--- config.mk ---
export PLATFORM = asap7
export DESIGN_NAME = muldiv_seq
export DESIGN_NICKNAME = d
export VERILOG_FILES = /design/src/rtl/muldiv_seq.sv
export SDC_FILE = /design/constraint.sdc
export NUM_CORES = 1
export LEC_CHECK = 0
export ABC_AREA = 0
export BUFFER_PORTS_ARGS = -buffer_cell BUFx4_ASAP7_75t_R
export CORE_MARGIN = 1.2
export CORE_UTILIZATION = 45
export CORNER = TC
export CTS_CLUSTER_SIZE = 30
export DETAILED_ROUTE_END_ITERATION = 12
export PLACE_DENSITY = 0.76
export SLEW_MARGIN = 10
export SYNTH_ARGS = -nofsm -noshare
export SYNTH_HDL_FRONTEND = slang
export SYNTH_SLANG_ARGS = --single-unit
--- constraint.sdc ---
# times in ps, capacitances in fF
create_clock -name clk -period 587 [get_ports clk]
set_input_delay 29.35 -clock clk [delete_from_list [all_inputs] [get_ports clk]]
set_output_delay 29.35 -clock clk [all_outputs]
set_load 3 [all_outputs]
--- src/rtl/muldiv_seq.sv ---
// Multi-cycle unsigned multu/divu sequencer holding HI/LO; stalls the core while an op is in flight.
// Optional macro MULDIV_EARLY_TERM_EN: multiply finishes once no multiplier bits remain.
module muldiv_seq #(
  parameter int WIDTH = 32
) (
  input  logic             clk,
  input  logic             rst_n,
  input  logic             start,
  input  logic [1:0]       op,
  input  logic [WIDTH-1:0] src_a,
  input  logic [WIDTH-1:0] src_b,
  output logic             stall,
  output logic             busy,
  output logic             done,
  output logic [WIDTH-1:0] hi,
  output logic [WIDTH-1:0] lo
);

  localparam int CW = (WIDTH > 1) ? $clog2(WIDTH) : 1;
  localparam logic [CW-1:0] LAST = CW'(WIDTH - 1);

  typedef enum logic [1:0] {S_IDLE, S_MUL, S_DIV, S_DONE} state_t;

  state_t state, state_nxt;

  logic               is_mul, is_div, b_zero, accept, mul_skip;
  logic               mul_last, div_last;
  logic [CW-1:0]      cnt;
  logic [2*WIDTH-1:0] mcand, acc, acc_nxt;
  logic [WIDTH-1:0]   mplier, divisor, rem, quo, rem_nxt, quo_nxt;
  logic [WIDTH:0]     rem_sh, trial;

  assign is_mul = (op == 2'd1);
  assign is_div = (op == 2'd2);
  assign b_zero = (src_b == '0);
  assign accept = start && (is_mul || is_div) && (state == S_IDLE || state == S_DONE);

`ifdef MULDIV_EARLY_TERM_EN
  assign mul_skip = b_zero;
  assign mul_last = (cnt == LAST) || (mplier[WIDTH-1:1] == '0);
`else
  assign mul_skip = 1'b0;
  assign mul_last = (cnt == LAST);
`endif
  assign div_last = (cnt == LAST);

  // One shift-add step and one restoring-divide step; trial[WIDTH] is the borrow.
  assign acc_nxt = mplier[0] ? (acc + mcand) : acc;
  assign rem_sh  = {rem, quo[WIDTH-1]};
  assign trial   = rem_sh - {1'b0, divisor};
  assign rem_nxt = trial[WIDTH] ? rem_sh[WIDTH-1:0] : trial[WIDTH-1:0];
  assign quo_nxt = {quo[WIDTH-2:0], ~trial[WIDTH]};

  always_ff @(posedge clk or negedge rst_n) begin
    if (!rst_n) state <= S_IDLE;
    else        state <= state_nxt;
  end

  always_comb begin
    state_nxt = state;
    case (state)
      S_IDLE, S_DONE: begin
        state_nxt = S_IDLE;
        if (accept) begin
          if (is_div) state_nxt = b_zero ? S_DONE : S_DIV;
          else        state_nxt = mul_skip ? S_DONE : S_MUL;
        end
      end
      S_MUL:   if (mul_last) state_nxt = S_DONE;
      S_DIV:   if (div_last) state_nxt = S_DONE;
      default: state_nxt = S_IDLE;
    endcase
  end

  always_comb begin
    busy  = (state == S_MUL) || (state == S_DIV);
    done  = (state == S_DONE);
    stall = busy || accept;
  end

  always_ff @(posedge clk or negedge rst_n) begin
    if (!rst_n) begin
      cnt     <= '0;
      mcand   <= '0;
      acc     <= '0;
      mplier  <= '0;
      divisor <= '0;
      rem     <= '0;
      quo     <= '0;
    end else if (accept) begin
      cnt     <= '0;
      mcand   <= {{WIDTH{1'b0}}, src_a};
      acc     <= '0;
      mplier  <= src_b;
      divisor <= src_b;
      rem     <= '0;
      quo     <= src_a;
    end else if (state == S_MUL) begin
      cnt    <= cnt + 1'b1;
      acc    <= acc_nxt;
      mcand  <= {mcand[2*WIDTH-2:0], 1'b0};
      mplier <= {1'b0, mplier[WIDTH-1:1]};
    end else if (state == S_DIV) begin
      cnt <= cnt + 1'b1;
      rem <= rem_nxt;
      quo <= quo_nxt;
    end
  end

  // HI/LO change only on the edge that enters DONE.
  always_ff @(posedge clk or negedge rst_n) begin
    if (!rst_n) begin
      hi <= '0;
      lo <= '0;
    end else if (accept && is_div && b_zero) begin
      hi <= src_a;
      lo <= '1;
    end else if (accept && is_mul && mul_skip) begin
      hi <= '0;
      lo <= '0;
    end else if (state == S_MUL && mul_last) begin
      {hi, lo} <= acc_nxt;
    end else if (state == S_DIV && div_last) begin
      hi <= rem_nxt;
      lo <= quo_nxt;
    end
  end

endmodule

--- asap7_excerpts/config.mk ---
# From asap7/config.mk (excerpt)
# A value set with ?= is a default, which the design's own settings replace.
export DONT_USE_CELLS          = *x1p*_ASAP7* *xp*_ASAP7*
export DONT_USE_CELLS          += SDF* ICG*
export PLACE_DENSITY ?= 0.60
export MIN_ROUTING_LAYER       ?= M2
export MIN_CLK_ROUTING_LAYER   ?= M4
export MAX_ROUTING_LAYER       ?= M7
--- asap7_excerpts/tech.lef ---
# From asap7/lef/asap7_tech_1x_201209.lef (excerpt)
LAYER M1
  TYPE ROUTING ;
  DIRECTION VERTICAL ;
  PITCH 0.036 ;
  WIDTH 0.018 ;
END M1
LAYER M2
  TYPE ROUTING ;
  DIRECTION HORIZONTAL ;
  WIDTH 0.018 ;
  PITCH 0.045 0.036 ;
END M2
LAYER M3
  TYPE ROUTING ;
  DIRECTION VERTICAL ;
  PITCH 0.036 ;
  WIDTH 0.018 ;
END M3
LAYER M4
  TYPE ROUTING ;
  DIRECTION HORIZONTAL ;
  PITCH 0.048 ;
  WIDTH 0.024 ;
END M4
LAYER M5
  TYPE ROUTING ;
  DIRECTION VERTICAL ;
  PITCH 0.048 ;
  WIDTH 0.024 ;
END M5
LAYER M6
  TYPE ROUTING ;
  DIRECTION HORIZONTAL ;
  PITCH 0.064 ;
  WIDTH 0.032 ;
END M6
LAYER M7
  TYPE ROUTING ;
  DIRECTION VERTICAL ;
  PITCH 0.064 ;
  WIDTH 0.032 ;
  TYPE ROUTING ;
  DIRECTION VERTICAL ;
END M7
# From asap7/lef/asap7sc7p5t_28_R_1x_220121a.lef (excerpt)
SITE asap7sc7p5t
  CLASS CORE ;
  SIZE 0.054 BY 0.270 ;
END asap7sc7p5t
--- asap7_excerpts/setRC.tcl ---
# From asap7/setRC.tcl (excerpt)
# kohm/um and fF/um, for estimates until the routed wires are extracted.
set_layer_rc -layer M2 -resistance 4.62311E-02 -capacitance 1.84542E-01
set_layer_rc -layer M3 -resistance 3.63251E-02 -capacitance 1.53955E-01
set_layer_rc -layer M4 -resistance 2.03083E-02 -capacitance 1.89434E-01
set_layer_rc -layer M5 -resistance 1.93005E-02 -capacitance 1.71593E-01
set_layer_rc -layer M6 -resistance 1.18619E-02 -capacitance 1.76146E-01
set_layer_rc -layer M7 -resistance 1.25311E-02 -capacitance 1.47030E-01
set_wire_rc -signal -resistance 3.23151E-02 -capacitance 1.73323E-01
set_wire_rc -clock -resistance 5.13971E-02 -capacitance 1.44549E-01
--- asap7_excerpts/cells.lib ---
/* An excerpt, not the whole library; the values are those that the flow read. It holds, for a
   selection of cell families, the type with the most total area after synthesis of run 1. Some
   cells of the worst setup path after synthesis of run 1 are included. Some of that path's arcs
   have their delay table, with only the index points near the path's slews and loads. Where several
   tables fit an arc's edges, the slowest sets its delay; tables that set no delay on this path are
   left out. Units and nominal conditions, the same in each file, are given once. Everything else is
   left out. */
/* asap7/lib/NLDM/asap7sc7p5t_INVBUF_RVT_TT_nldm_220122.lib.gz */
library (asap7sc7p5t_INVBUF_RVT_TT_nldm_211120) {
  delay_model : table_lookup;
  capacitive_load_unit (1,ff);
  leakage_power_unit : "1pW";
  time_unit : "1ps";
  voltage_unit : "1V";
  nom_temperature : 25;
  nom_voltage : 0.7;
  operating_conditions (PVT_0P7V_25C) {
    process : 1;
    temperature : 25;
    voltage : 0.7;
  }
  lu_table_template (delay_template_7x7_x1) {
    variable_1 : input_net_transition;
    variable_2 : total_output_net_capacitance;
  }
  cell (BUFx6f_ASAP7_75t_R) {
    area : 0.1458;
    pin (Y) {
      direction : output;
      function : "A";
      max_capacitance : 184.32;
      timing () {
        related_pin : "A";
        timing_sense : positive_unate;
        timing_type : combinational;
        cell_fall (delay_template_7x7_x1) {
          index_1 ("20, 40, 80");
          index_2 ("5.76, 11.52");
          values ( \
            "23.4789, 27.2467", \
            "29.6023, 33.501", \
            "38.1133, 42.1747" \
          );
        }
      }
    }
    pin (A) {
      direction : input;
      capacitance : 1.20287;
    }
  }
  cell (INVx1_ASAP7_75t_R) {
    area : 0.04374;
    pin (Y) {
      direction : output;
      function : "!A";
      max_capacitance : 46.08;
      timing () {
        related_pin : "A";
        timing_sense : negative_unate;
        timing_type : combinational;
        cell_rise (delay_template_7x7_x1) {
          index_1 ("20, 40");
          index_2 ("0.72, 1.44");
          values ( \
            "11.5932, 15.2686", \
            "15.6899, 20.6986" \
          );
        }
      }
    }
    pin (A) {
      direction : input;
      capacitance : 0.619928;
    }
  }
}
/* asap7/lib/NLDM/asap7sc7p5t_OA_RVT_TT_nldm_211120.lib.gz */
library (asap7sc7p5t_OA_RVT_TT_nldm_211120) {
  cell (OAI21x1_ASAP7_75t_R) {
    area : 0.11664;
    leakage_power () {
      value : 140.085;
    }
    pin (Y) {
      direction : output;
      function : "(!A1 * !A2) + (!B)";
      max_capacitance : 46.08;
    }
    pin (A1) {
      direction : input;
      capacitance : 1.1124;
    }
    pin (A2) {
      direction : input;
      capacitance : 0.952497;
    }
    pin (B) {
      direction : input;
      capacitance : 1.25069;
    }
  }
}
/* asap7/lib/NLDM/asap7sc7p5t_SEQ_RVT_TT_nldm_220123.lib */
library (asap7sc7p5t_SEQ_RVT_TT_nldm_220123) {
  lu_table_template (delay_template_7x7) {
    variable_1 : input_net_transition;
    variable_2 : total_output_net_capacitance;
  }
  cell (DFFASRHQNx1_ASAP7_75t_R) {
    area : 0.37908;
    leakage_power () {
      value : 288.555;
    }
    pin (QN) {
      direction : output;
      function : "IQN";
      max_capacitance : 46.08;
      timing () {
        related_pin : "CLK";
        timing_sense : non_unate;
        timing_type : rising_edge;
        cell_fall (delay_template_7x7) {
          index_1 ("5, 10, 20");
          index_2 ("1.44, 2.88");
          values ( \
            "58.133, 67.2161", \
            "59.8579, 68.9454", \
            "63.2169, 72.3062" \
          );
        }
      }
    }
    pin (CLK) {
      direction : input;
      capacitance : 0.462899;
    }
    pin (D) {
      direction : input;
      capacitance : 0.561679;
    }
    pin (RESETN) {
      direction : input;
      capacitance : 0.73979;
    }
    pin (SETN) {
      direction : input;
      capacitance : 1.07945;
    }
    ff (IQN,IQNN) {
      clear : "!SETN";
      clocked_on : "CLK";
      next_state : "!D";
      preset : "!RESETN";
    }
  }
}
/* asap7/lib/NLDM/asap7sc7p5t_SIMPLE_RVT_TT_nldm_211120.lib.gz */
library (asap7sc7p5t_SIMPLE_RVT_TT_nldm_211120) {
  lu_table_template (delay_template_7x7_x1) {
    variable_1 : input_net_transition;
    variable_2 : total_output_net_capacitance;
  }
  cell (AND2x2_ASAP7_75t_R) {
    area : 0.08748;
    pin (Y) {
      direction : output;
      function : "(A * B)";
      max_capacitance : 92.16;
      timing () {
        related_pin : "B";
        timing_sense : positive_unate;
        timing_type : combinational;
        cell_rise (delay_template_7x7_x1) {
          index_1 ("10, 20");
          index_2 ("1.44, 2.88");
          values ( \
            "21.042, 24.6474", \
            "24.0901, 27.6689" \
          );
        }
      }
    }
    pin (A) {
      direction : input;
      capacitance : 0.483326;
    }
    pin (B) {
      direction : input;
      capacitance : 0.526322;
    }
  }
  cell (FAx1_ASAP7_75t_R) {
    area : 0.20412;
    pin (CON) {
      direction : output;
      function : "(!A * !B) + (!A * !CI) + (!B * !CI)";
      max_capacitance : 46.08;
      timing () {
        related_pin : "CI";
        timing_sense : negative_unate;
        timing_type : combinational;
        when : "(A * !B)";
        cell_fall (delay_template_7x7_x1) {
          index_1 ("10, 20");
          index_2 ("1.44, 2.88, 5.76");
          values ( \
            "20.0678, 28.4641, 45.1133", \
            "23.1991, 31.6901, 48.2413" \
          );
        }
      }
    }
    pin (SN) {
      direction : output;
      function : "(A * B * !CI) + (A * !B * CI) + (!A * B * CI) + (!A * !B * !CI)";
      max_capacitance : 46.08;
    }
    pin (A) {
      direction : input;
      capacitance : 1.82696;
    }
    pin (B) {
      direction : input;
      capacitance : 1.99671;
    }
    pin (CI) {
      direction : input;
      capacitance : 1.49446;
    }
  }
  cell (XNOR2x2_ASAP7_75t_R) {
    area : 0.16038;
    leakage_power () {
      value : 236.537;
    }
    pin (Y) {
      direction : output;
      function : "(A * B) + (!A * !B)";
      max_capacitance : 92.16;
    }
    pin (A) {
      direction : input;
      capacitance : 0.972655;
    }
    pin (B) {
      direction : input;
      capacitance : 0.940348;
    }
  }
}
# The excerpt's cells in the synthesized netlist of run 1
synth_cells_by_type:
  columns: ["cell_type", "n", "total_area_um2"]
  rows:
  - ["DFFASRHQNx1", 327, 123.959]
  - ["XNOR2x2", 165, 26.463]
  - ["OAI21x1", 214, 24.961]
  - ["AND2x2", 167, 14.609]
  - ["INVx1", 194, 8.486]
  - ["BUFx6f", 5, 0.729]
  - ["FAx1", 2, 0.408]
  - ["other types (38)", 1609, 168.355]
  - ["all cells", 2683, 367.970]

# Worst setup path after synthesis of run 1, arc by arc
# Ideal clock, no wire load.
synth_path_start:
  kind: "register to register"
  launch_clock_arrival_ps: 0.0
synth_path_arcs:
  columns: ["cell_type", "pins", "edge_in_out", "input_slew_ps", "fanout", "load_fF", "cell_delay_ps"]
  rows:
  - ["DFFASRHQNx1", "CLK to QN", "rise to fall", 0.0, 3, 2.26, 61.6]
  - ["INVx1", "A to Y", "fall to rise", 33.7, 2, 1.01, 16.2]
  - ["AND2x2", "B to Y", "rise to rise", 18.2, 1, 1.49, 23.7]
  - ["FAx1", "CI to CON", "rise to fall", 12.9, 2, 1.92, 23.8]
  - ["MAJx2", "C to Y", "fall to fall", 41.3, 2, 1.10, 36.3]
  - ["OA211x2", "A2 to Y", "fall to fall", 11.8, 4, 3.30, 38.3]
  - ["OA21x2", "A1 to Y", "fall to fall", 21.9, 2, 1.51, 28.2]
  - ["AO21x2", "A1 to Y", "fall to fall", 11.8, 6, 3.84, 31.7]
  - ["AND4x1", "C to Y", "fall to fall", 19.2, 1, 0.47, 19.6]
  - ["OR5x1", "D to Y", "fall to fall", 7.0, 3, 2.42, 54.6]
  - ["BUFx6f", "A to Y", "fall to fall", 28.4, 10, 6.13, 26.3]
  - ["OR2x2", "B to Y", "fall to fall", 12.2, 2, 0.78, 23.2]
  - ["OA211x2", "B to Y", "fall to fall", 9.4, 1, 0.57, 34.2]
  - ["AO21x1", "B to Y", "fall to fall", 12.6, 1, 0.88, 23.4]
  - ["AOI221x1", "B1 to Y", "fall to rise", 11.2, 1, 0.56, 13.8]
synth_path_end:
  arrival_time_ps: 454.9
  required_ps: 559.0
  path_slack_ps: 104.1

==> results of run 1 <==
==> where the power goes <==
| part | total, W | switching [W] | internal, W |
|---|---|---|---|
| Sequential | 0.00133 | 0.000419 | 0.000910 |
| Combinational | 0.00300 | 0.00148 | 0.00152 |
| Clock | 0.000532 | 0.000250 | 0.000282 |
==> through the flow <==
step | power, W | instances | util [%]
final | 0.00486 | 3416 | 50.9
after global routing | 0.00501 | 3416 | 50.9
after CTS | 0.00483 | 3409 | 50.8
after detailed placement | 0.00428 | 3240 | 48.5
after global placement | 0.00426 | 3240 | 48.5
after floorplan | 0.00396 | 3009 | -
==> worst min-delay path, cell delays in order <==
cell	delay, ps
BUFx2	13
BUFx2	15
BUFx2	17
BUFx10	20
BUFx10	36
==> synth_stat cells (2+ instances only) <==
library cell,instances
AO31x2,2
AO21x1,150
NOR2x1,73
XNOR2x1,24
AOI21x1,30
OA211x2,52
BUFx6f,5
NAND3x1,8
BUFx3,10
AND2x2,167
XOR2x2,89
XNOR2x2,165
AOI221x1,5
NAND2x1,187
AOI22x1,3
AO32x1,52
AND4x1,43
AO222x2,8
AO21x2,2
OA222x2,2
OA221x2,3
OA21x2,192
OR4x1,29
AND3x1,85
OAI21x1,214
AOI211x1,13
AO22x1,18
INVx1,194
OR5x1,5
OR2x2,84
OR3x1,82
OA22x2,9
AO221x1,41
BUFx2,198
DFFASRHQNx1,327
FAx1,2
NOR3x1,3
MAJx2,60
OAI22x1,34
AO211x2,8
==> worst max path at each step <==
stage,startpoint,end,slack [ps]
6_report,divisor[0],hi[7],40
5_1_grt,divisor[0],hi[8],27
4_1_cts,divisor[0],hi[12],46
3_5_place_dp,divisor[0],hi[7],53
3_3_place_gp,divisor[0],hi[7],56
2_1_floorplan,divisor[0],hi[14],104
==> final cells by class <==
| type | count | area (um^2) | share of cell area [%] |
|---|---|---|---|
| Multi-Input combinational cell | 1948 | 219 | 53.3 |
| Sequential cell | 327 | 124 | 30.1 |
| Timing Repair Buffer | 322 | 29.1 | 7.06 |
| Tie cell | 327 | 14.3 | 3.47 |
| Inverter | 194 | 8.50 | 2.06 |
| Clock buffer | 29 | 7.74 | 1.88 |
| Tap cell | 263 | 7.67 | 1.86 |
| Clock inverter | 6 | 1.01 | 0.244 |
==> sequential cells by signal, indices dropped and copies added (netlist names) <==
| signal | flops |
|---|---|
| hi | 32 |
| state | 2 |
| cnt | 5 |
| lo | 32 |
| divisor | 32 |
| quo | 32 |
| acc | 64 |
| mcand | 64 |
| rem | 32 |
| mplier | 32 |
==> cell families after synthesis <==
kind of cell / share of synthesized area, %
compound gates: 26.3
fa+ha+maj: 2.25
flops: 33.7
simple gates: 18.9
xor+xnor: 12.2
buf+inv: 6.66
other cells: 0.0119
==> per-layer routing <==
metal / vias to the layer above / GRT usage (%)
M6: 0 / 0
M1: 9814 / -
M4: 185 / 3.49
M7: - / 0
M3: 2191 / 23.8
M5: 2 / 1.76
M2: 15699 / 28.0
==> flow_summary.toml, run 1 <==
[yosys]
ys_ff_latch = 327
synth_area_leader_cell = "DFFASRHQNx1"
netlist_instances = 2683
yosys_warnings = 1
yosysSeqAreaShare_pct = 33.7
synth_top_area_share_pct = 33.7
synth_ff_type = "DFFASRHQNx1"
yosysUniqueCellTypes = 45
synth_area_um2 = 368
avgSynthCellArea_um2 = 0.137
ys_async_sr_fraction_pct = 100
yosys-top-cells-area = "DFFASRHQNx1, XNOR2x2, OAI21x1"

[timing]
drv_slew = 0
max_slew_margin_pct = 8.21
post-route-min-period_ps = 547
finalHoldViolations = 0
hold_ws_ps = 1.81
finClkSkew_ps = 11.5
max_freq_ghz = 1.83
rsz0062_at_grt = "no"
finalSetupTns_ps = 0
tightestPinTransition_ps = 294
setup_viol = 0
fin_ws_ps = 40.0
period_share_pct = 93.2

[drt]
drt-initial-drc-count = 723
drc_errors = 0
wirelength_um = 9670
routed.top_layer = "M6"
firstDrtPassIters = 6
num_vias = 27891
ant_nets = 0
wl_per_cell_um = 2.83
via_per_inst = 8.16
m4_length_um = 1430
m3WireLength_um = 4720
wirelength_m2_um = 3290

[power_and_ir_drop]
p_leak_nw = 334
power_density_nw_per_um2 = 11800
ir_drop_mv = 6.57

[clock_tree]
cts_hold_buf = 134
cts_tree = "done"
cts.path.max_buffers = 3
clock-root-buffer = "BUFx8"
clock_sinks = 327
cts_resized = 0
numCtsBuffers = 20
cts_setup_buffers = 0
insertion_delay_ps = 97
path_clk_slew_ps = 25
htreeDepth = 1

[placed_design]
gp_congestion = 0.639
dp_hpwl_um = 7300
dpl_cell_area_um2 = 392
post-place-ws_ps = 52.6
numPortBuffers = 135

[final_layout]
nets = 3211
drive_gt1_share_pct = 38.3
diodes = 0
syn_to_final_growth_pct = 11.9
final_cell_mix = "DFFASRHQNx1, TIEHIx1, OAI21x1"
finalInstanceArea_um2 = 412
fillers = 4073

[critical_path]
reg2reg_depth = 14
path_depth = 14
startpoint_type = "flop"
crit_type = "flop to flop"
worst-path-buf-inv = 2
reg2reg_from = "divisor[0]"
required_ps = 672
critPathSlowestCell = "OR5x1"
r2r_end = "hi[7]"
end_kind = "flop"
critPathArrivalTime_ps = 632
r2r_slack_ps = 40
critPathMaxFanout = 14
cpPeakStageDelay_ps = 72
path_cells = "INVx1, AND2x2, FAx1, MAJx2, OA211x2, OA21x2, AO21x2, AND4x1, OR5x1, BUFx3, AND3x1, XNOR2x2, AO222x2, AO21x1"
crit_family = "compound AO/OA/AOI/OAI gates"

[floorplan]
io_pins = 136
die_w_um = 31.0
fp.dieH_um = 31.0
die_area_um2 = 961
rows = 105
fp.coreArea_um2 = 808
start_util_pct = 45.5

[global_route]
grt_pass1_vias = 23809
grtUsageTotal_pct = 11.7
grt_pass1_wl_um = 14200
grt_start_max_net_pins = 157
gr-total-overflow = 0

[worst_hold_path]
hold_path_class = "primary input to async pin"

[run_status]
status = "completed"

[job]
cap_violations = 0
(Power assumes the default switching activity.)
==> inputs of run 2 (changes only) <==
ABC_AREA = 1   (was 0)
PLACE_DENSITY = not set   (was 0.76)
PLACE_DENSITY_LB_ADDON = 0.12   (was not set)
==> run 2 against run 1 <==
Against the previous run:
- clock-buffer cell count increased by 1
- critical path type unchanged
- largest cell class unchanged
- hold slack gained 4.3 ps
- combinational power decreased by 2%
- first-iteration DRC count is 7.3% higher
==> flow_summary.toml, run 2 <==
[clock_tree]
path_clk_slew_ps = 16
htreeDepth = 1
numCtsBuffers = 21
cts_setup_buffers = 0
insertion_delay_ps = 96
cts_tree = "done"
cts.path.max_buffers = 3
clock-root-buffer = "BUFx8"
clock_sinks = 327

[critical_path]
startpoint_type = "flop"
critPathArrivalTime_ps = 547
end_kind = "flop"
crit_type = "flop to flop"
required_ps = 659
critPathMaxFanout = 47

[drt]
drc_errors = 0
wirelength_um = 11100
wirelength_m2_um = 4000
wl_per_cell_um = 2.85
m4_length_um = 1330
drt-initial-drc-count = 776
m3WireLength_um = 5560
via_per_inst = 7.79
num_vias = 30404
firstDrtPassIters = 4
ant_nets = 0

[floorplan]
fp.coreArea_um2 = 853
fp.dieH_um = 31.7
die_area_um2 = 1010
start_util_pct = 45.3
die_w_um = 31.7
io_pins = 136
rows = 108

[power_and_ir_drop]
finalPower_w = 0.00451
seqPwrFrac_pct = 23.1
power.switching_w = 0.00223
switching_share_pct = 49.3
p_leak_nw = 331
p_int_w = 0.00229
power_density_nw_per_um2 = 10400
ir_drop_mv = 4.83
combPwrFrac_pct = 65.3
p_clk_share_pct = 11.7

[global_route]
grt_pass1_vias = 27201
grt_start_max_net_pins = 108
grtUsageTotal_pct = 13.0
grt_pass1_wl_um = 16300
gr-total-overflow = 0

[placed_design]
dp_hpwl_um = 8700
numPortBuffers = 135
gp_congestion = 0.697
dp_cells = 3719

[timing]
finClkSkew_ps = 11.4
finalSetupTns_ps = 0
max_slew_margin_pct = 12.0
post-route-min-period_ps = 475
finalHoldViolations = 0
max_freq_ghz = 2.11
rsz0062_at_grt = "no"
hold_ws_ps = 6.10
drv_slew = 0
period_share_pct = 80.8
tightestPinTransition_ps = 281
setup_viol = 0

[final_layout]
fillers = 4535
stdcell_count = 3904
diodes = 0
multiInputGateArea_um2 = 228
reg.largest.list = "acc x64, mcand x64"
final_common_cell = "INVx1"
final_cell_mix = "INVx1, NOR2x1, DFFASRHQNx1, TIEHIx1, OAI21x1"
nets = 3692
regArea_um2 = 124
drive_gt1_share_pct = 20.6
syn_to_final_growth_pct = 12.4

[worst_hold_path]
hold_path_class = "primary input to flop"

[yosys]
synth_area_um2 = 387
yosys.cell_count.top_type = "INVx1"
yosysSeqAreaShare_pct = 32.0
synth_compound_gate_area_share_pct = 30.3
synthAdderAreaFrac_pct = 0.716
yosys_warnings = 1
yosys-top-cells-area = "DFFASRHQNx1, OAI21x1, NOR2x1"
synth_ff_type = "DFFASRHQNx1"
synth_top_area_share_pct = 32.0
yosys-top-cells-count = "INVx1, NOR2x1, DFFASRHQNx1"
synth-xor-area-share_pct = 7.50
netlist_instances = 3091
synth_simple_gate_area_share_pct = 20.4
avgSynthCellArea_um2 = 0.125
synth_comb_area_leader = "compound AO/OA/AOI/OAI gates"
yosysUniqueCellTypes = 42
synth_area_leader_cell = "DFFASRHQNx1"
ys_async_sr_fraction_pct = 100
ys_ff_latch = 327

[job]
cap_violations = 0

[run_status]
status = "completed"
[run 2: cell types whose count changed in the layout (fill, tap and decap cells not counted), sizes merged, moves of 82 or more]
cell,change
NOR2,+296
AOI21,+179
INV,+358
OA21,-139
XNOR2,-118
OR2,-82
[run 2: power by group through the flow]
stage / combinational [W] / sequential [W] / clock [W]
3_3_place_gp: 0.00288 / 0.00105 / 0
4_1_cts: 0.00292 / 0.00104 / 0.000529
2_1_floorplan: 0.00263 / 0.00100 / 0
5_1_grt: 0.00306 / 0.00106 / 0.000550
6_report: 0.00294 / 0.00104 / 0.000526
3_5_place_dp: 0.00290 / 0.00105 / 0
[run 2: path summary, 6_finish.rpt]
kind,slack (ps),from,depth (start not counted),end
max in group asynchronous,468,rst_n,5,divisor[8]
min in group asynchronous,13,rst_n,5,hi[3]
hold / removal,6,src_a[7],5,hi[7]
setup / recovery,112,quo[31],15,hi[3]
hold reg to reg,59,lo[0],1,lo[0]
setup reg to reg,112,quo[31],15,hi[3]
[run 2: critical path, stage by stage (launching register included)]
cell and delay (ps):
DFFASRHQNx1 70, INVx1 24, NOR2x1 19, FAx1 33, NAND2x1 29, AOI21x1 21
NAND2x1 25, AOI21x1 19, OAI21x1 18, NAND2x1 15, XOR2x2 36, BUFx6f 44
NOR2x1 33, OAI21x1 21, AOI21x1 14, OAI21x1 16
[run 2: timing repair]
action                                  in CTS  in global routing
hold endpoints to repair                   267                  1
endpoints found under the setup margin       0                  0
hold buffers                               149                  1
[run 2: per-layer routing]
layer	global-route usage, %	share of wire [%]
M6	0.0554	0.072
M4	3.17	12
M2	30.9	36
M5	1.76	2.0
M7	0.105	0.099
M3	27.4	50
[run 2: stage by stage]
step | worst slack [ps] | area (um^2) | util (%)
after global placement | 122 | 416 | 48.7
after floorplan | 174 | 401 | -
after CTS | 119 | 435 | 50.9
after detailed placement | 116 | 416 | 48.7
final | 112 | 435 | 51.0
after global routing | 96.0 | 435 | 51.0
[run 2: kinds of logic after synthesis]
| kind of cell | after synthesis |
|---|---|
| DFF | 327 |
| other | 1 |
| xor gates and xnor gates | 181 |
| AOI/OAI and AO/OA | 1018 |
| adders and majority gates | 20 |
| buffers and inverters | 686 |
| and+or+nand+nor | 858 |
[run 2: layout make-up]
class	instances	share of cell area (%)
tie	327	3.29
timing repair buffer	316	6.45
inverter	551	5.59
sequential	327	28.5
tap	271	1.82
clock inverter	5	0.0939
clock buffer	30	1.78
multi-input combinational	2077	52.5
